**src/rtl/gso_pkg.sv**
```systemverilog
// Shared Gram-Schmidt definitions: vector-count derivation, angle-calc FSM
// encoding and the slot/angle bit-offset helper used to index the angle bank.
package gso_pkg;

  typedef enum logic [2:0] {
    ST_IDLE  = 3'd0,
    ST_ISSUE = 3'd1,
    ST_WAIT  = 3'd2,
    ST_STORE = 3'd3,
    ST_FIN   = 3'd4
  } gso_state_e;

  function automatic int k_vectors(input int n_dim);
    return n_dim - 1;
  endfunction

  // LSB position of angle idx within slot in a flattened k*k angle bank.
  function automatic int theta_lsb(input int slot, input int idx, input int k, input int aw);
    return (slot * k + idx) * aw;
  endfunction

endpackage

```
**src/rtl/gso_angle_calc.sv**
```systemverilog
// Derives the Givens angle set for one vector by chaining CORDIC vectoring
// operations, storing the angles into a selectable slot of a persistent bank.
module gso_angle_calc
  import gso_pkg::*;
#(
  parameter int DATA_WIDTH  = 16,
  parameter int ANGLE_WIDTH = 16,
  parameter int N_DIM       = 7
) (
  input  logic                                             clk,
  input  logic                                             rst_n,
  input  logic                                             en,
  input  logic [2:0]                                       j_in,
  input  logic [DATA_WIDTH*N_DIM-1:0]                      w_in_flat,
  output logic [ANGLE_WIDTH*(N_DIM-1)*(N_DIM-1)-1:0]       thetas_out_flat,
  output logic signed [DATA_WIDTH-1:0]                     norm_out,
  output logic                                             busy,
  output logic                                             done,
  output logic                                             err,
  output logic                                             cordic_vec_en,
  output logic signed [DATA_WIDTH-1:0]                     cordic_vec_xin,
  output logic signed [DATA_WIDTH-1:0]                     cordic_vec_yin,
  output logic                                             cordic_vec_angle_calc_en,
  input  logic                                             cordic_vec_opvld,
  input  logic signed [DATA_WIDTH-1:0]                     cordic_vec_xout,
  input  logic signed [ANGLE_WIDTH-1:0]                    vec_angle_out
);

  localparam int K_VECTORS = k_vectors(N_DIM);
  localparam int IDX_W     = (K_VECTORS > 1) ? $clog2(K_VECTORS) : 1;
  localparam int BANK_W    = ANGLE_WIDTH * K_VECTORS * K_VECTORS;
  localparam logic [IDX_W-1:0] LAST_IDX = IDX_W'(K_VECTORS - 1);

  gso_state_e                    r_state;
  logic [DATA_WIDTH*N_DIM-1:0]   r_w;
  logic [2:0]                    r_j;
  logic [IDX_W-1:0]              r_idx;
  logic signed [DATA_WIDTH-1:0]  r_acc;
  logic signed [DATA_WIDTH-1:0]  r_norm;
  logic signed [DATA_WIDTH-1:0]  r_xin;
  logic signed [DATA_WIDTH-1:0]  r_yin;
  logic signed [DATA_WIDTH-1:0]  r_mag_cap;
  logic signed [ANGLE_WIDTH-1:0] r_ang_cap;
  logic [BANK_W-1:0]             r_bank;
  logic                          r_busy;
  logic                          r_done;
  logic                          r_err;
  logic                          r_vec_en;

  logic                          w_j_ok;
  logic signed [DATA_WIDTH-1:0]  w_y_next;

  assign w_j_ok = (int'(j_in) < K_VECTORS);

  // Next y operand: element idx+2 of the latched vector (used when leaving STORE).
  always_comb begin
    // NOTE: default assignment first so every path drives w_y_next and no latch is inferred.
    w_y_next = '0;
    for (int e = 0; e < N_DIM; e++) begin
      if (e == int'(r_idx) + 2) w_y_next = r_w[e*DATA_WIDTH +: DATA_WIDTH];
    end
  end

  always_ff @(posedge clk) begin
    if (!rst_n) begin
      // NOTE: the angle bank is cleared on reset because downstream consumers read it directly.
      r_state   <= ST_IDLE;
      r_w       <= '0;
      r_j       <= '0;
      r_idx     <= '0;
      r_acc     <= '0;
      r_norm    <= '0;
      r_xin     <= '0;
      r_yin     <= '0;
      r_mag_cap <= '0;
      r_ang_cap <= '0;
      r_bank    <= '0;
      r_busy    <= 1'b0;
      r_done    <= 1'b0;
      r_err     <= 1'b0;
      r_vec_en  <= 1'b0;
    end else begin
      // NOTE: non-blocking assignments so every register samples pre-edge values.
      r_done   <= 1'b0;
      r_err    <= 1'b0;
      r_vec_en <= 1'b0;

      case (r_state)
        ST_IDLE: begin
          if (en) begin
            if (w_j_ok) begin
              r_w      <= w_in_flat;
              r_j      <= j_in;
              r_idx    <= '0;
              r_acc    <= w_in_flat[0 +: DATA_WIDTH];
              r_xin    <= w_in_flat[0 +: DATA_WIDTH];
              r_yin    <= w_in_flat[DATA_WIDTH +: DATA_WIDTH];
              r_vec_en <= 1'b1;
              r_busy   <= 1'b1;
              r_state  <= ST_ISSUE;
            end else begin
              r_done <= 1'b1;
              r_err  <= 1'b1;
            end
          end
        end

        ST_ISSUE: r_state <= ST_WAIT;

        // Results are captured here so the CORDIC may drop opvld immediately.
        ST_WAIT: begin
          if (cordic_vec_opvld) begin
            r_ang_cap <= vec_angle_out;
            r_mag_cap <= cordic_vec_xout;
            r_state   <= ST_STORE;
          end
        end

        ST_STORE: begin
          r_bank[theta_lsb(int'(r_j), int'(r_idx), K_VECTORS, ANGLE_WIDTH) +: ANGLE_WIDTH] <= r_ang_cap;
          r_acc <= r_mag_cap;
          if (r_idx == LAST_IDX) begin
            r_state <= ST_FIN;
          end else begin
            r_idx    <= r_idx + 1'b1;
            r_xin    <= r_mag_cap;
            r_yin    <= w_y_next;
            r_vec_en <= 1'b1;
            r_state  <= ST_ISSUE;
          end
        end

        ST_FIN: begin
          r_norm  <= r_acc;
          r_done  <= 1'b1;
          r_busy  <= 1'b0;
          r_state <= ST_IDLE;
        end

        default: r_state <= ST_IDLE;
      endcase
    end
  end

  assign thetas_out_flat          = r_bank;
  assign norm_out                 = r_norm;
  assign busy                     = r_busy;
  assign done                     = r_done;
  assign err                      = r_err;
  assign cordic_vec_en            = r_vec_en;
  assign cordic_vec_angle_calc_en = r_vec_en;
  assign cordic_vec_xin           = r_xin;
  assign cordic_vec_yin           = r_yin;

endmodule

```
**config.mk**
```make
export PLATFORM = ihp-sg13g2
export DESIGN_NAME = gso_angle_calc
export DESIGN_NICKNAME = d
export VERILOG_FILES = /design/src/rtl/gso_pkg.sv /design/src/rtl/gso_angle_calc.sv
export SDC_FILE = /design/constraint.sdc
export NUM_CORES = 1
export LEC_CHECK = 0
export BUFFER_PORTS_ARGS = -buffer_cell sg13g2_buf_1
export CAP_MARGIN = 15
export CORE_MARGIN = 24
export CORE_UTILIZATION = 40
export CTS_CLUSTER_SIZE = 6
export DETAILED_ROUTE_END_ITERATION = 10
export GPL_ROUTABILITY_DRIVEN = 0
export GPL_TIMING_DRIVEN = 0
export HOLD_SLACK_MARGIN = 0.1
export PLACE_DENSITY = 0.73
export REMOVE_ABC_BUFFERS = 1
export SLEW_MARGIN = 40
export SYNTH_ARGS = -nofsm -noshare
export SYNTH_HDL_FRONTEND = slang
export SYNTH_SLANG_ARGS = --single-unit
```
**constraint.sdc**
```tcl
create_clock -name clk -period 2 [get_ports clk]
set_input_delay 0.3 -clock clk [delete_from_list [all_inputs] [get_ports clk]]
set_output_delay 0.3 -clock clk [all_outputs]
set_load 0.05 [all_outputs]
```
After elaboration in Yosys (flattened, before gate mapping)
Index checks and enable logic that the tools add are counted.
{"block": "word_totals", "regBits": 797, "inputBits": 151, "word_cells": 85}
{"block": "op_classes", "addsub": 4, "n_mul": 1, "magnitude_cmp": 1, "eq_ne": 15, "shifts": 2, "mux": 36, "reduce_logical": 11}
{"op": "$bwmux 576", "n": 1}
{"op": "$shift 16x33->576 const A", "n": 1}
{"op": "$shiftx 16x33->576", "n": 1}
{"op": "$mux 16", "n": 13}
{"op": "$pmux 16 s2", "n": 3}
{"op": "$eq 3x32->1 const A", "n": 2}
{"op": "$eq 4x32->1 const A", "n": 2}
{"op": "$neg 11->33", "n": 1}
{"op": "$eq 2x32->1 const A", "n": 1}
{"op": "$logic_not 32->1", "n": 1}
{"op": "$mux 3", "n": 7}
{"op": "$pmux 3 s4", "n": 1}
{"op": "$reduce_and 3->1", "n": 4}
{"op": "$ne 2x2->1 const B", "n": 4}
{"op": "$add 6x3->7", "n": 1}
{"op": "$mux 1", "n": 7}
{"op": "$eq 3x2->1 const B", "n": 2}
{"op": "$eq 3x3->1 const B", "n": 2}
{"op": "$pmux 1 s2", "n": 3}
{"op": "$pmux 3 s2", "n": 1}
{"op": "$mul 3x2->5 const B", "n": 1}
{"op": "$add 3x2->4 const B", "n": 1}
{"op": "$eq 3x4->1 const A", "n": 1}
{"op": "$reduce_and 2->1", "n": 2}
{"op": "other kinds (6)", "n": 7}

Logic depth before layout (Yosys ltp)
Gate-level depths: netlist of run 1.
{"block": "depth", "ltp_word": 11, "depth_mapped": 11}

Worst setup path before layout of run 1
No wires, ideal clock.
{"block": "synth_timing", "kind": "flip-flop to flip-flop", "start": "register r_idx[2]", "end": "register r_bank[406], in the netlist thetas_out_flat[406]", "setup_ns": 0.118, "arrival_ns": 1.265, "t_required_ns": 1.882, "slack_ns": 0.617, "stages_incl_launch_ff": 11, "path_cell_list": "dfrbpq_1 buf_16 nor2b_2 buf_8 a221oi_1 a221oi_1 buf_4 nand3_1 buf_8 buf_16 mux2_1"}
{"block": "synth_via", "elab_chain_cells": 4, "word_cells_on_any_way": 5, "cone_classes": "add/sub: 2; shift: 2; mux: 1"}
{"element": "from (decl)", "line": "gso_angle_calc.sv:37", "source": "logic [IDX_W-1:0] r_idx;"}
{"element": "from (signal assigned)", "line": "gso_angle_calc.sv:125", "source": "r_idx <= r_idx + 1'b1;"}
{"element": "$add 6x3->7 (*)", "line": "gso_pkg.sv:19", "source": "return (slot * k + idx) * aw;"}
{"element": "$neg 11->33 (*)", "line": "gso_angle_calc.sv:120", "source": "r_bank[theta_lsb(int'(r_j), int'(r_idx), K_VECTORS, ANGLE_WIDTH) +: ANGLE_WIDTH] <= r_ang_cap;"}
{"element": "$shiftx 16x33->576 or $shift 16x33->576 (tied branches)", "line": "gso_angle_calc.sv:120"}
{"element": "$bwmux 576 (*)", "line": "gso_angle_calc.sv:120"}
{"element": "to (signal, indexed assignment)", "line": "gso_angle_calc.sv:120"}
{"element": "to (decl)", "line": "gso_angle_calc.sv:44", "source": "logic [BANK_W-1:0] r_bank;"}
Every way passes the cells marked *; elsewhere a longest branch is shown, timed or not.
A chain may end at the register's enable or synchronous reset.

Final worst setup path of run 1
{"block": "layout_timing", "start": "register r_state[2]", "end": "register r_bank[237], in the netlist thetas_out_flat[237]"}
{"block": "layout_via", "elab_chain_cells": 1}
{"element": "from (decl)", "line": "gso_angle_calc.sv:34", "source": "gso_state_e r_state;"}
{"element": "from (signal assigned)", "line": "gso_angle_calc.sv:67", "source": "r_state <= ST_IDLE;"}
{"element": "from (signal assigned)", "line": "gso_angle_calc.sv:100", "source": "r_state <= ST_ISSUE;"}
{"element": "from (signal assigned)", "line": "gso_angle_calc.sv:108", "source": "ST_ISSUE: r_state <= ST_WAIT;"}
{"element": "$eq 3x2->1", "line": "gso_angle_calc.sv:88", "source": "case (r_state)"}
Every way passes these cells.

==> results of run 1 <==
placed cells by master, fill, tap and decap left out, drive strengths merged:
cell         instances
buf               1446
tiehi              765
dfrbpq             765
and2               632
mux2               608
o21ai              151
nand2              138
a21oi              121
nand3              106
dlygate4sd3        103
nor2                61
a22oi               42
inv                 40
a221oi              30
nor3                23
nand2b              14
nor2b                9
or2                  6
nand4                4
a21o                 4
nand3b               3
nor4                 3
mux4                 2
and4                 2
and3                 2
xnor2                1
or3                  1
xor2                 1
or4                  1
worst paths after layout:
path / start / to / slack [ns] / cells after the start
max: r_state[2]$_SDFFE_PN0P_ / thetas_out_flat[237]$_SDFFE_PN0P_ / 0.03 / 12
min: j_in[0] / r_j[0]$_SDFFE_PN0P_ / 0.16 / 3
max reg2reg: r_state[2]$_SDFFE_PN0P_ / thetas_out_flat[237]$_SDFFE_PN0P_ / 0.03 / 12
min reg2reg: thetas_out_flat[573]$_SDFFE_PN0P_ / thetas_out_flat[573]$_SDFFE_PN0P_ / 0.28 / 2
repair_timing:
item                                   in CTS  in global routing
resized for setup                         297                 74
endpoints found under the hold margin     103                  0
setup buffers                              79                 26
setup endpoints to repair                 680                438
pin swaps                                  29                  9
hold buffers                              103                  0
power breakdown:
group	total (mW)	internal [mW]	switching, mW
clock	18.4	12.9	5.53
combinational	2.16	0.816	1.35
sequential	21.3	21.1	0.130
total	41.9	34.9	7.01
cells by family after synthesis:
group	Yosys count	synth area share [%]
buffers and inverters	388	6.39
xor gates and xnor gates	2	0.0446
DFF	765	57.6
and+or+nand+nor	1005	13.7
muxes	610	17.1
AOI/OAI and AO/OA	348	5.24
other	1	0.0112
per-layer routing:
| metal | track usage, % | part of all wire [%] | up-vias |
|---|---|---|---|
| Metal5 | 0.0984 | 0.32 | - |
| Metal4 | 0.467 | 3.1 | 25 |
| Metal3 | 20.9 | 46 | 901 |
| Metal2 | 29.3 | 50 | 13900 |
| Metal1 | - | - | 14300 |
critical path, stage by stage (launching register included):
cell and delay [ns]:
sg13g2_dfrbpq_2 0.19, sg13g2_buf_4 0.10, sg13g2_nand3b_1 0.12, sg13g2_buf_2 0.10
sg13g2_buf_4 0.10, sg13g2_buf_4 0.12, sg13g2_nor2_2 0.13, sg13g2_nand3_1 0.14
sg13g2_buf_4 0.14, sg13g2_nor2_2 0.12, sg13g2_buf_4 0.17, sg13g2_buf_2 0.19
sg13g2_mux2_1 0.21
sequential cells by signal, indices dropped and copies added, names as in the netlist:
name and cells:
busy 1, cordic_vec_angle_calc_en 1, cordic_vec_xin 16, cordic_vec_yin 16, done 1, err 1
norm_out 16, r_acc 16, r_ang_cap 16, r_idx 3, r_j 3, r_mag_cap 16
r_state 3, r_w 80, thetas_out_flat 576
area by class of cell:
type	instances	area [um2]
Clock buffer	178	8050
Timing Repair Buffer	1371	12400
Fill cell	8401	74300
Tie cell	765	5550
Multi-Input combinational cell	1965	23600
Sequential cell	765	37500
Inverter	40	234
==> results.rst, run 1 <==
.. list-table::
   :header-rows: 1

   * - Metric
     - Value
   * - Reported max-cap violation count
     - 0
   * - Worst hold slack after final layout
     - 0.161 ns
   * - Leakage
     - around 5300 nW
   * - Classification of the worst-slack hold path
     - input pin to flip-flop
   * - Post-synth cell types
     - 38
   * - Max-fanout violation count
     - 1
   * - Arrival time of the worst setup path
     - ~2.3 ns
   * - Post-Synthesis Cell Area
     - 65,100 um2
   * - Post-synthesis area per instance
     - approximately 21 um2
   * - Top fanout value on the critical path
     - 8
   * - Startpoint class of the critical path
     - flip-flop
   * - Ratio of total power to cell area
     - approximately 480 nW/um2
   * - Power consumption
     - approximately 42 mW
   * - Final clock period utilization by the worst path
     - between 90% and 100%
   * - Clk Tree Root Cell
     - sg13g2_buf_16
   * - Post-Place Cell Area
     - 75,400 um2
   * - Most common flop cell mapped by yosys
     - sg13g2_dfrbpq_1
   * - Placed Cells incl. Taps
     - 4,731
   * - Die width
     - 451 um
   * - Worst-Skew Late Latency
     - 0.41 ns
   * - HPWL Detailed
     - 159,000 um
   * - Violations in the final reports
     - max-fanout violations
   * - DRC
     - 0
   * - Count of placed standard cells in the final layout, fillers left out
     - a little over 5,000
   * - Clock edge transition at the registers on the reported setup and hold paths
     - around 0.020 ns
   * - Data required time of the critical path
     - ~2.3 ns
   * - Wire length after detailed routing
     - 203,000 um
   * - Clock tree from TritonCTS
     - built
   * - Yosys top cell area share
     - a little under three fifths
   * - Detailed-routing wirelength on Metal2
     - around 100,000 um
   * - Number of violations reported at the end of detailed-routing iteration 0
     - ~1,900
   * - Pin count of the biggest net entering global routing
     - 17
   * - Synth warn
     - 1
   * - Tap cell instance count
     - 0
   * - Clk sink count
     - 765
   * - CTS Buffer Depth
     - 4
   * - Core footprint
     - about 160,000 um2
   * - Global-route wire length before repair
     - 276,000 um
   * - Average wire length per cell after detail routing
     - roughly 40 um
   * - Outcome
     - complete, but fails checks
   * - Layout overhead on the synthesized area
     - 34.1%
   * - Most common cell in the netlist
     - sg13g2_dfrbpq_1
   * - Metal4 layer wire length in the routed design
     - between 6000 and 7000 um
   * - IR Drop Worst-Case VDD
     - around 9400 uV
   * - Final Util
     - 54.0%
   * - Highest attainable clock frequency
     - between 500 and 600 MHz
   * - Clock Skew
     - 0.0145 ns
   * - PortBufs
     - 779
   * - Area enclosed by the die boundary
     - approximately 200,000 um2
   * - Top post-synthesis cells by area
     - sg13g2_dfrbpq_1, sg13g2_mux2_1, sg13g2_and2_1, sg13g2_o21ai_1, sg13g2_buf_8
   * - Number of rows in the core area
     - about 110
   * - Setup crit end kind
     - flip-flop
   * - Share of the yosys chip area belonging to registers
     - 57.6%
   * - Pre-CTS setup slack
     - -2.62 ns
   * - Final number of setup-violating endpoints
     - 0
   * - Crit Path Category
     - flip-flop to flip-flop
   * - Most frequent cells after synthesis
     - sg13g2_dfrbpq_1, sg13g2_and2_1, sg13g2_mux2_1
   * - Chip Height
     - around 450 um
   * - Post-route cell area
     - slightly below 90,000 um2
   * - Initial Utilization
     - about two fifths
   * - Num ports
     - between 700 and 800
   * - Fin. Hold Viols
     - 0
   * - Number of antenna violations at the first check in global routing
     - 2
   * - PnR worst setup slack
     - 0.0276 ns
   * - Count of H-tree levels built during CTS
     - 5
   * - Final count of pins violating max slew
     - 0
   * - Cell type with the largest total area after synthesis
     - sg13g2_dfrbpq_1
   * - First-pass detailed-route iteration total
     - 5
   * - Number of buffers inserted during clock tree synthesis
     - around 180
   * - Max-slew headroom at the worst pin
     - between 80% and 90%
   * - Instance count of the mapped netlist
     - approximately 3,100
   * - Post-route ant nets
     - 0
   * - Setup TNS
     - 0 ns
   * - Congestion Overflow GR
     - 0
   * - Total number of vias
     - approximately 29,000
   * - Diode count
     - 0
   * - Mean number of vias per cell
     - about 5.7
   * - Nets
     - approximately 5,200
   * - Via count of the first global-routing pass
     - slightly below 30,000
   * - Metal3 wire length
     - 94,200 um
   * - Post-synthesis register bit count
     - 765
   * - Fraction of final layout cells sized beyond drive strength 1
     - around 8.9%
   * - Clock period minus final worst setup slack
     - around 2 ns
   * - Transition time at the pin with the least slew margin
     - about 0.36 ns
   * - Global routing usage summed across all routing layers
     - 12.5%
No activity file was read; power rests on OpenSTA's default activity.
==> inputs of run 2 (changes only) <==
--- a/config.mk
+++ b/config.mk
@@ -7,9 +7,9 @@
 export LEC_CHECK = 0
 export BUFFER_PORTS_ARGS = -buffer_cell sg13g2_buf_1
 export CAP_MARGIN = 15
+export CORE_ASPECT_RATIO = 1.5
 export CORE_MARGIN = 24
 export CORE_UTILIZATION = 40
-export CTS_CLUSTER_SIZE = 6
 export DETAILED_ROUTE_END_ITERATION = 10
 export GPL_ROUTABILITY_DRIVEN = 0
 export GPL_TIMING_DRIVEN = 0
==> run 2 against run 1 <==
  * The run still ends with max-fanout violations unresolved
  * Critical endpoint is now thetas_out_flat[475]$_SDFFE_PN0P_
  * Via count down 1.5%
  * Largest power group unchanged
  * Critical path type unchanged
  * First-iteration DRC count rose by 4.4%
  * Combinational power fell by 3%
  * Total power down 14%
  * Flip-flop and latch count did not move
  * Global-route usage about the same
==> results.rst, run 2 (synthesized netlist as in run 1, its figures left out) <==
.. list-table::
   :header-rows: 1

   * - Metric
     - Value
   * - Chip Height
     - 542 um (+20%)
   * - Mean number of vias per cell
     - 5.74 (+0.26%)
   * - Number of buffers inserted during clock tree synthesis
     - 113 (-36%)
   * - Fill count
     - 8,718 (+3.8%)
   * - Total number of vias
     - 28,700 (-1.5%)
   * - Num ports
     - 780 (unchanged)
   * - Core footprint
     - 162,000 um2 (+0.16%)
   * - Data required time of the critical path
     - 2.24 ns (-0.03 ns)
   * - Startpoint class of the critical path
     - flip-flop
   * - Count of H-tree levels built during CTS
     - 4 (-1)
   * - PnR worst setup slack
     - 0.00423 ns (-0.0234 ns)
   * - Arrival time of the worst setup path
     - 2.23 ns (-0.02 ns)
   * - Average wire length per cell after detail routing
     - 40.4 um (+1.3%)
   * - Pre-CTS setup slack
     - -2.67 ns (-0.0541 ns)
   * - Number of violations reported at the end of detailed-routing iteration 0
     - 2,020 (+4.4%)
   * - Worst setup slack for register-to-register paths
     - 0.004 ns (-0.02 ns)
   * - Worst reg2reg startpoint
     - r_idx[0]$_SDFFE_PN0P_
   * - CTS Buffer Depth
     - 3 (-1)
   * - Family with the most delay on the worst path
     - buffers and inverters
   * - FF-to-FF path depth
     - 11 (-1)
   * - Reg2reg end
     - thetas_out_flat[475]$_SDFFE_PN0P_
   * - Clock edge transition at the registers on the reported setup and hold paths
     - 0.03 ns (about the same)
   * - Final number of setup-violating endpoints
     - 0 (unchanged)
   * - Sequential cell area
     - 37,500 um2 (about the same)
   * - Via count of the first global-routing pass
     - 29,400 (-1.6%)
   * - Ratio of total power to cell area
     - 431 nW/um2 (-10%)
   * - Congestion Overflow GR
     - 0 (unchanged)
   * - Leading cell type in the layout, fill and taps excluded
     - sg13g2_buf_1
   * - Fin. Hold Viols
     - 0 (unchanged)
   * - Worst stage delay on the critical path
     - 0.22 ns (about the same)
   * - Outcome
     - complete, but fails checks
   * - Post-Place Cell Area
     - 75,500 um2 (+0.20%)
   * - Count of placed standard cells in the final layout, fillers left out
     - 4,997 (-1.7%)
   * - DRC
     - 0 (unchanged)
   * - Pin count of the biggest net entering global routing
     - 17 (unchanged)
   * - Max-fanout violation count
     - 1 (unchanged)
   * - CP bufs+invs
     - 6 (-1)
   * - Clk Tree Root Cell
     - sg13g2_buf_16
   * - Reported max-cap violation count
     - 0 (unchanged)
   * - Clk sink count
     - 765 (unchanged)
   * - Worst-Skew Late Latency
     - 0.36 ns (-0.05 ns)
   * - Startpoint of the most critical hold path
     - rst_n
   * - Crit Path Category
     - flip-flop to flip-flop
   * - Cell repeated most along the worst path
     - sg13g2_buf_2
   * - Final count of pins violating max slew
     - 0 (unchanged)
   * - Max-slew headroom at the worst pin
     - 85.7% (-0.12 points)
   * - Leakage
     - 5430 nW (+2.3%)
   * - Post-route ant nets
     - 0 (unchanged)
   * - Setup TNS
     - 0 ns (unchanged)
   * - Classification of the worst-slack hold path
     - input pin to flip-flop
   * - Initial Utilization
     - 40.2% (-0.063 points)
   * - Post-route cell area
     - 83,800 um2 (-3.9%)
   * - Number of antenna violations at the first check in global routing
     - 0 (-2)
   * - Placed Cells incl. Taps
     - 4,752 (+0.44%)
   * - Clock Skew
     - 0.0111 ns (-0.00334 ns)
   * - Global routing usage summed across all routing layers
     - 12.5% (+0.016 points)
   * - Final clock period utilization by the worst path
     - 99.8% (+1.2 points)
   * - Highest attainable clock frequency
     - 501 MHz (-1.2%)
   * - Die width
     - 377 um (-16%)
   * - Worst hold slack after final layout
     - 0.198 ns (+0.0365 ns)
   * - Highest-count cells in the layout ignoring fill and taps
     - sg13g2_buf_1, sg13g2_tiehi, sg13g2_dfrbpq_1, sg13g2_and2_1, sg13g2_mux2_1
   * - Layout overhead on the synthesized area
     - 28.8%
   * - Setup crit end kind
     - flip-flop
   * - HPWL Detailed
     - 162,000 um (+1.9%)
   * - Transition time at the pin with the least slew margin
     - 0.359 ns (+0.00299 ns)
   * - Hold Path End
     - r_j[2]$_SDFFE_PN0P_
   * - Fraction of final layout cells sized beyond drive strength 1
     - 7.89% (-1.0 points)
   * - Clock tree from TritonCTS
     - built
   * - First-pass detailed-route iteration total
     - 4 (-1)
   * - Largest register FFs
     - 576 (unchanged)
   * - Nets
     - 5,147 (-1.7%)
   * - PortBufs
     - 779 (unchanged)
   * - Final Util
     - 51.8% (-2.2 points)
   * - IR Drop Worst-Case VDD
     - 8290 uV (-12%)
   * - Tap cell instance count
     - 0 (unchanged)
   * - Multi-input combinational cell area
     - 23,600 um2 (unchanged)
   * - Number of rows in the core area
     - 130 (+23%)
   * - Standard cell with the maximum stage delay on the critical path
     - sg13g2_dfrbpq_2
   * - Critical path cell sequence
     - buf_2 > buf_2 > nand2_1 > a221oi_1 > buf_2 > a221oi_1 > buf_4 > nand2b_1 > buf_4 > buf_2 > mux2_1
   * - Clock period minus final worst setup slack
     - 2.00 ns (+0.0234 ns)
   * - Violations in the final reports
     - max-fanout violations
   * - Wire length after detailed routing
     - 202,000 um (-0.42%)
   * - Global-route wire length before repair
     - 275,000 um (-0.43%)
   * - Power consumption
     - 36.2 mW (-14%)
   * - Number of cells on the worst hold path
     - 2 (-1)
   * - Area enclosed by the die boundary
     - 205,000 um2 (+0.39%)
   * - Top fanout value on the critical path
     - 8 (unchanged)
[run 2: repair_timing]
item | 4_1_cts | 5_1_grt
hold buffers | 35 | 22
setup buffers | 77 | 24
resized for setup | 316 | 71
gates cloned | 0 | 0
pin swaps | 32 | 13
endpoints found under the setup margin | 741 | 465
endpoints found under the hold margin | 35 | 22
[run 2: layout make-up]
class                           count  area share (%)
Antenna cell                        2          0.0130
Clock buffer                      114            6.14
Inverter                           40           0.288
Multi-Input combinational cell   1965            28.1
Sequential cell                   765            44.7
Tie cell                          765            6.62
Timing Repair Buffer             1346            14.1
[run 2: worst register-to-register path: stages (launching register included)]
cell and delay [ns]:
sg13g2_dfrbpq_2 0.22, sg13g2_buf_2 0.16, sg13g2_buf_2 0.16, sg13g2_nand2_1 0.12, sg13g2_a221oi_1 0.21, sg13g2_buf_2 0.15
sg13g2_a221oi_1 0.12, sg13g2_buf_4 0.14, sg13g2_nand2b_1 0.07, sg13g2_buf_4 0.16, sg13g2_buf_2 0.18, sg13g2_mux2_1 0.20
[run 2: power breakdown]
group | internal, mW | switching [mW] | total [mW]
Combinational | 0.768 | 1.33 | 2.09
Sequential | 21.1 | 0.128 | 21.3
Clock | 8.24 | 4.55 | 12.8
[run 2: worst max-delay path by stage]
| stage | from | to | slack (ns) | cells past startpoint |
|---|---|---|---|---|
| 5_1_grt | r_idx[0]$_SDFFE_PN0P_ | thetas_out_flat[475]$_SDFFE_PN0P_ | -0.04 | 11 |
| 6_report | r_idx[0]$_SDFFE_PN0P_ | thetas_out_flat[475]$_SDFFE_PN0P_ | 0.004 | 11 |
| 3_3_place_gp | rst_n | thetas_out_flat[131]$_SDFFE_PN0P_ | -20.93 | 6 |
| 2_1_floorplan | r_state[1]$_SDFFE_PN0P_ | r_idx[1]$_SDFFE_PN0P_ | -5.56 | 5 |
| 4_1_cts | r_j[0]$_SDFFE_PN0P_ | thetas_out_flat[350]$_SDFFE_PN0P_ | 0.004 | 10 |
| 3_5_place_dp | rst_n | thetas_out_flat[205]$_SDFFE_PN0P_ | -2.67 | 18 |
[run 2: layer usage]
metal	wire (um)	GRT usage [%]
Metal2	100000	29.7
Metal3	94200	20.7
Metal4	7420	0.429
Metal5	83	0
==> inputs of run 3 (changes only) <==
--- a/config.mk
+++ b/config.mk
@@ -5,6 +5,7 @@
 export SDC_FILE = /design/constraint.sdc
 export NUM_CORES = 1
 export LEC_CHECK = 0
+export ABC_AREA = 1
 export BUFFER_PORTS_ARGS = -buffer_cell sg13g2_buf_1
 export CAP_MARGIN = 15
 export CORE_ASPECT_RATIO = 1.5
@@ -14,7 +15,7 @@
 export GPL_ROUTABILITY_DRIVEN = 0
 export GPL_TIMING_DRIVEN = 0
 export HOLD_SLACK_MARGIN = 0.1
-export PLACE_DENSITY = 0.73
+export PLACE_DENSITY = 0.74
 export REMOVE_ABC_BUFFERS = 1
 export SLEW_MARGIN = 40
 export SYNTH_ARGS = -nofsm -noshare
==> run 3 against run 2 <==
  * The flow finishes with violations (max-fanout violations, negative setup slack)
  * Clock skew rose by 0.0094 ns
  * Die area decreased by 2.6%
  * Core utilization increased by 3.0 points
  * Setup slack worse by 0.26 ns
  * Flip-flop and latch count unchanged
  * Critical path depth increased by 13
  * Sequential share of layout area fell by 1.2 points
  * Synthesized cell count is 21% higher
==> results.rst, run 3 <==
.. list-table::
   :header-rows: 1

   * - Metric
     - Value
   * - Outcome
     - complete, but fails checks
   * - Violations in the final reports
     - max-fanout violations, negative setup slack
   * - First-pass detailed-route iteration total
     - 6 (+2)
   * - Synth warn
     - 1 (unchanged)
   * - Number of buffers inserted during clock tree synthesis
     - 113 (unchanged)
   * - Clock period minus final worst setup slack
     - 2.26 ns (+0.259 ns)
   * - Largest register FFs
     - 576 (unchanged)
   * - Global-route wire length before repair
     - 294,000 um (+7.0%)
   * - Startpoint class of the critical path
     - flip-flop
   * - HPWL Detailed
     - 164,000 um (+1.4%)
   * - Fin. Hold Viols
     - 0 (unchanged)
   * - Via count of the first global-routing pass
     - 33,000 (+12%)
   * - Final clock period utilization by the worst path
     - 113% (+13 points)
   * - Unrepaired setup endpoints after global routing
     - true
   * - Number of violations reported at the end of detailed-routing iteration 0
     - 2,750 (+36%)
   * - Initial Utilization
     - 40.2% (about the same)
   * - Top post-synthesis cells by area
     - sg13g2_dfrbpq_1, sg13g2_nor2_1, sg13g2_a21oi_1, sg13g2_nor3_1, sg13g2_o21ai_1
   * - Layout overhead on the synthesized area
     - 36.3%
   * - Max-fanout violation count
     - 1 (unchanged)
   * - Post-synthesis area per instance
     - 16.8 um2 (-20%)
   * - Leakage
     - 5020 nW (-7.6%)
   * - DRC
     - 0 (unchanged)
   * - Post-Synthesis Cell Area
     - 63,200 um2 (-2.9%)
   * - Final number of setup-violating endpoints
     - 439 (+439)
   * - Clock tree from TritonCTS
     - built
   * - Fraction of final layout cells sized beyond drive strength 1
     - 11.9% (+4.0 points)
   * - Top fanout value on the critical path
     - 8 (unchanged)
   * - Family with the most delay on the worst path
     - buffers and inverters
   * - Reported max-cap violation count
     - 0 (unchanged)
   * - Max-slew headroom at the worst pin
     - 79.0% (-6.7 points)
   * - Highest-count cells in the layout ignoring fill and taps
     - sg13g2_buf_1, sg13g2_tiehi, sg13g2_dfrbpq_1, sg13g2_nor2_1, sg13g2_a21oi_1
   * - CTS Buffer Depth
     - 3 (unchanged)
   * - Post-route ant nets
     - 0 (unchanged)
   * - IR Drop Worst-Case VDD
     - 11,600 uV (+41%)
   * - Clock Skew
     - 0.0205 ns (+0.00939 ns)
   * - Most common flop cell mapped by yosys
     - sg13g2_dfrbpq_1
   * - Area enclosed by the die boundary
     - 199,000 um2 (-2.6%)
   * - Worst stage delay on the critical path
     - 0.23 ns (about the same)
   * - Num ports
     - 780 (unchanged)
   * - Most frequent cells after synthesis
     - sg13g2_dfrbpq_1, sg13g2_nor2_1, sg13g2_a21oi_1
   * - Diode count
     - 0 (-2)
   * - Global routing usage summed across all routing layers
     - 13.5% (+1.0 points)
   * - Classification of the worst-slack hold path
     - input pin to flip-flop
   * - Die width
     - 372 um (-1.3%)
   * - Post-synthesis register bit count
     - 765 (unchanged)
   * - Clk Tree Root Cell
     - sg13g2_buf_16
   * - Ratio of total power to cell area
     - 435 nW/um2 (+0.88%)
   * - Chip Height
     - 535 um (-1.4%)
   * - Instance count of the mapped netlist
     - 3,762 (+21%)
   * - Pin count of the biggest net entering global routing
     - 17 (unchanged)
   * - Highest attainable clock frequency
     - 443 MHz (-11%)
   * - Data required time of the critical path
     - 2.24 ns (about the same)
   * - PortBufs
     - 779 (unchanged)
   * - Nets
     - 5,947 (+16%)
   * - Most common cell in the netlist
     - sg13g2_dfrbpq_1
   * - Mean number of vias per cell
     - 5.88 (+2.4%)
   * - Critical path cell sequence
     - nand2_2 > nand3_1 > buf_4 > inv_4 > a21oi_2 > xnor2_1 > buf_1 > nand2_2 > nand2_2 > nand2_2 > nor2b_2 > buf_8 > buf_16 > buf_16 > nand2_2 > buf_4 > buf_1 > buf_1 > buf_1 > buf_1 > buf_2 > nor2_2 > a21oi_1 > nor2_1
   * - Wire length after detailed routing
     - 213,000 um (+5.2%)
   * - Number of antenna violations at the first check in global routing
     - 3 (+3)
   * - Final count of pins violating max slew
     - 0 (unchanged)
   * - PnR worst setup slack
     - -0.255 ns (-0.259 ns)
   * - Tap cell instance count
     - 0 (unchanged)
   * - Share of the yosys chip area belonging to registers
     - 59.3% (+1.7 points)
   * - Crit Path Category
     - flip-flop to flip-flop
   * - Total number of vias
     - 34,100 (+19%)
   * - Placed Cells incl. Taps
     - 5,450 (+15%)
   * - Worst-Skew Late Latency
     - 0.37 ns (about the same)
   * - Setup crit end kind
     - flip-flop
   * - Post-synth cell types
     - 31 (-18%)
   * - Count of H-tree levels built during CTS
     - 4 (unchanged)
   * - Cell type with the largest total area after synthesis
     - sg13g2_dfrbpq_1
   * - CP bufs+invs
     - 12 (+6)
   * - Clock edge transition at the registers on the reported setup and hold paths
     - 0.03 ns (about the same)
   * - Number of rows in the core area
     - 128 (-1.5%)
   * - Congestion Overflow GR
     - 0 (unchanged)
   * - Pre-CTS setup slack
     - -1.59 ns (+1.08 ns)
   * - Clk sink count
     - 765 (unchanged)
   * - Standard cell with the maximum stage delay on the critical path
     - sg13g2_dfrbpq_2
   * - Arrival time of the worst setup path
     - 2.50 ns (+0.27 ns)
   * - Count of placed standard cells in the final layout, fillers left out
     - 5,795 (+16%)
   * - Yosys top cell area share
     - 59.3% (+1.7 points)
   * - Fill count
     - 8,335 (-4.4%)
   * - Leading cell type in the layout, fill and taps excluded
     - sg13g2_buf_1
   * - Average wire length per cell after detail routing
     - 36.7 um (-9.3%)
   * - Core footprint
     - 157,000 um2 (-3.0%)
   * - Transition time at the pin with the least slew margin
     - 0.526 ns (+0.167 ns)
run 3: changes by cell type after synthesis, sizes merged, moves of 10 or more:
| cell | previous run | this run |
|---|---|---|
| nor2 | 61 | 797 |
| and2 | 632 | 1 |
| mux2 | 608 | 0 |
| a21oi | 121 | 478 |
| nor3 | 23 | 362 |
| inv | 40 | 259 |
| nand2 | 138 | 288 |
| o21ai | 151 | 294 |
| nor2b | 9 | 47 |
| nand3 | 106 | 74 |
| a221oi | 30 | 0 |
| nand2b | 14 | 2 |
| a22oi | 42 | 32 |
run 3: report_power, final:
part | internal, mW | switching (mW)
sequential | 21.3 | 0.162
combinational | 0.965 | 2.15
clock | 8.24 | 4.63
run 3: worst paths after layout:
path,from,end,slack (ns),cells after the start
setup / recovery,r_j[0]$_SDFFE_PN0P_,thetas_out_flat[198]$_SDFFE_PN0P_,-0.26,24
hold / removal,j_in[0],r_j[0]$_SDFFE_PN0P_,0.16,3
setup reg to reg,r_j[0]$_SDFFE_PN0P_,thetas_out_flat[198]$_SDFFE_PN0P_,-0.26,24
hold reg to reg,thetas_out_flat[235]$_SDFFE_PN0P_,thetas_out_flat[235]$_SDFFE_PN0P_,0.28,2
run 3: cell type report:
class | count | area (um2) | share of cell area [%]
sequential | 765 | 37500 | 43.5
multi-input combinational | 2389 | 21100 | 24.5
timing repair buffer | 1503 | 15200 | 17.6
tie | 765 | 5550 | 6.45
clock buffer | 114 | 5150 | 5.98
inverter | 259 | 1670 | 1.94
run 3: repair_timing:
| action | in CTS | in global routing |
|---|---|---|
| setup endpoints to repair | 609 | 584 |
| hold endpoints to repair | 116 | 0 |
| pin swaps | 39 | 25 |
| resized for setup | 575 | 134 |
| hold buffers | 117 | 0 |
| setup buffers | 121 | 28 |
run 3: worst reg2reg max path: stages (launching register included):
cell	delay, ns
sg13g2_dfrbpq_2	0.23
sg13g2_nand2_2	0.07
sg13g2_nand3_1	0.05
sg13g2_buf_4	0.11
sg13g2_inv_4	0.03
sg13g2_a21oi_2	0.13
sg13g2_xnor2_1	0.13
sg13g2_buf_1	0.10
sg13g2_nand2_2	0.11
sg13g2_nand2_2	0.08
sg13g2_nand2_2	0.09
sg13g2_nor2b_2	0.12
sg13g2_buf_8	0.12
sg13g2_buf_16	0.08
sg13g2_buf_16	0.07
sg13g2_nand2_2	0.07
sg13g2_buf_4	0.11
sg13g2_buf_1	0.07
sg13g2_buf_1	0.06
sg13g2_buf_1	0.06
sg13g2_buf_1	0.06
sg13g2_buf_2	0.08
sg13g2_nor2_2	0.04
sg13g2_a21oi_1	0.03
sg13g2_nor2_1	0.05
run 3: kinds of logic after synthesis:
family / Yosys count / synth area share [%]
compound gates: 804 / 11.7
xor+xnor: 4 / 0.0919
buf+inv: 607 / 8.19
flops: 765 / 59.3
other cells: 1 / 0.0115
simple gates: 1581 / 20.7
run 3: metal layers:
layer | global-route usage [%] | wire (um) | part of all wire (%)
Metal5 | 0 | 232 | 0.11
Metal4 | 1.13 | 15300 | 7.2
Metal3 | 21.4 | 94300 | 44
Metal2 | 32.6 | 103000 | 48
run 3: per-stage QoR:
step | hold slack (ns) | util (%) | instance area [um2] | total power, mW | TNS (ns)
after floorplan | 0.266 | - | 65100 | 22.9 | -1852.81
after global placement | 0.272 | 45.1 | 70800 | 24.0 | -
after detailed placement | 0.274 | 47.4 | 74400 | 24.1 | -611.15
after CTS | 0.104 | 54.2 | 85000 | 37.3 | -8.02
after global routing | 0.107 | 54.9 | 86100 | 38.3 | -75.80
final | 0.158 | 54.9 | 86100 | 37.5 | -32.46
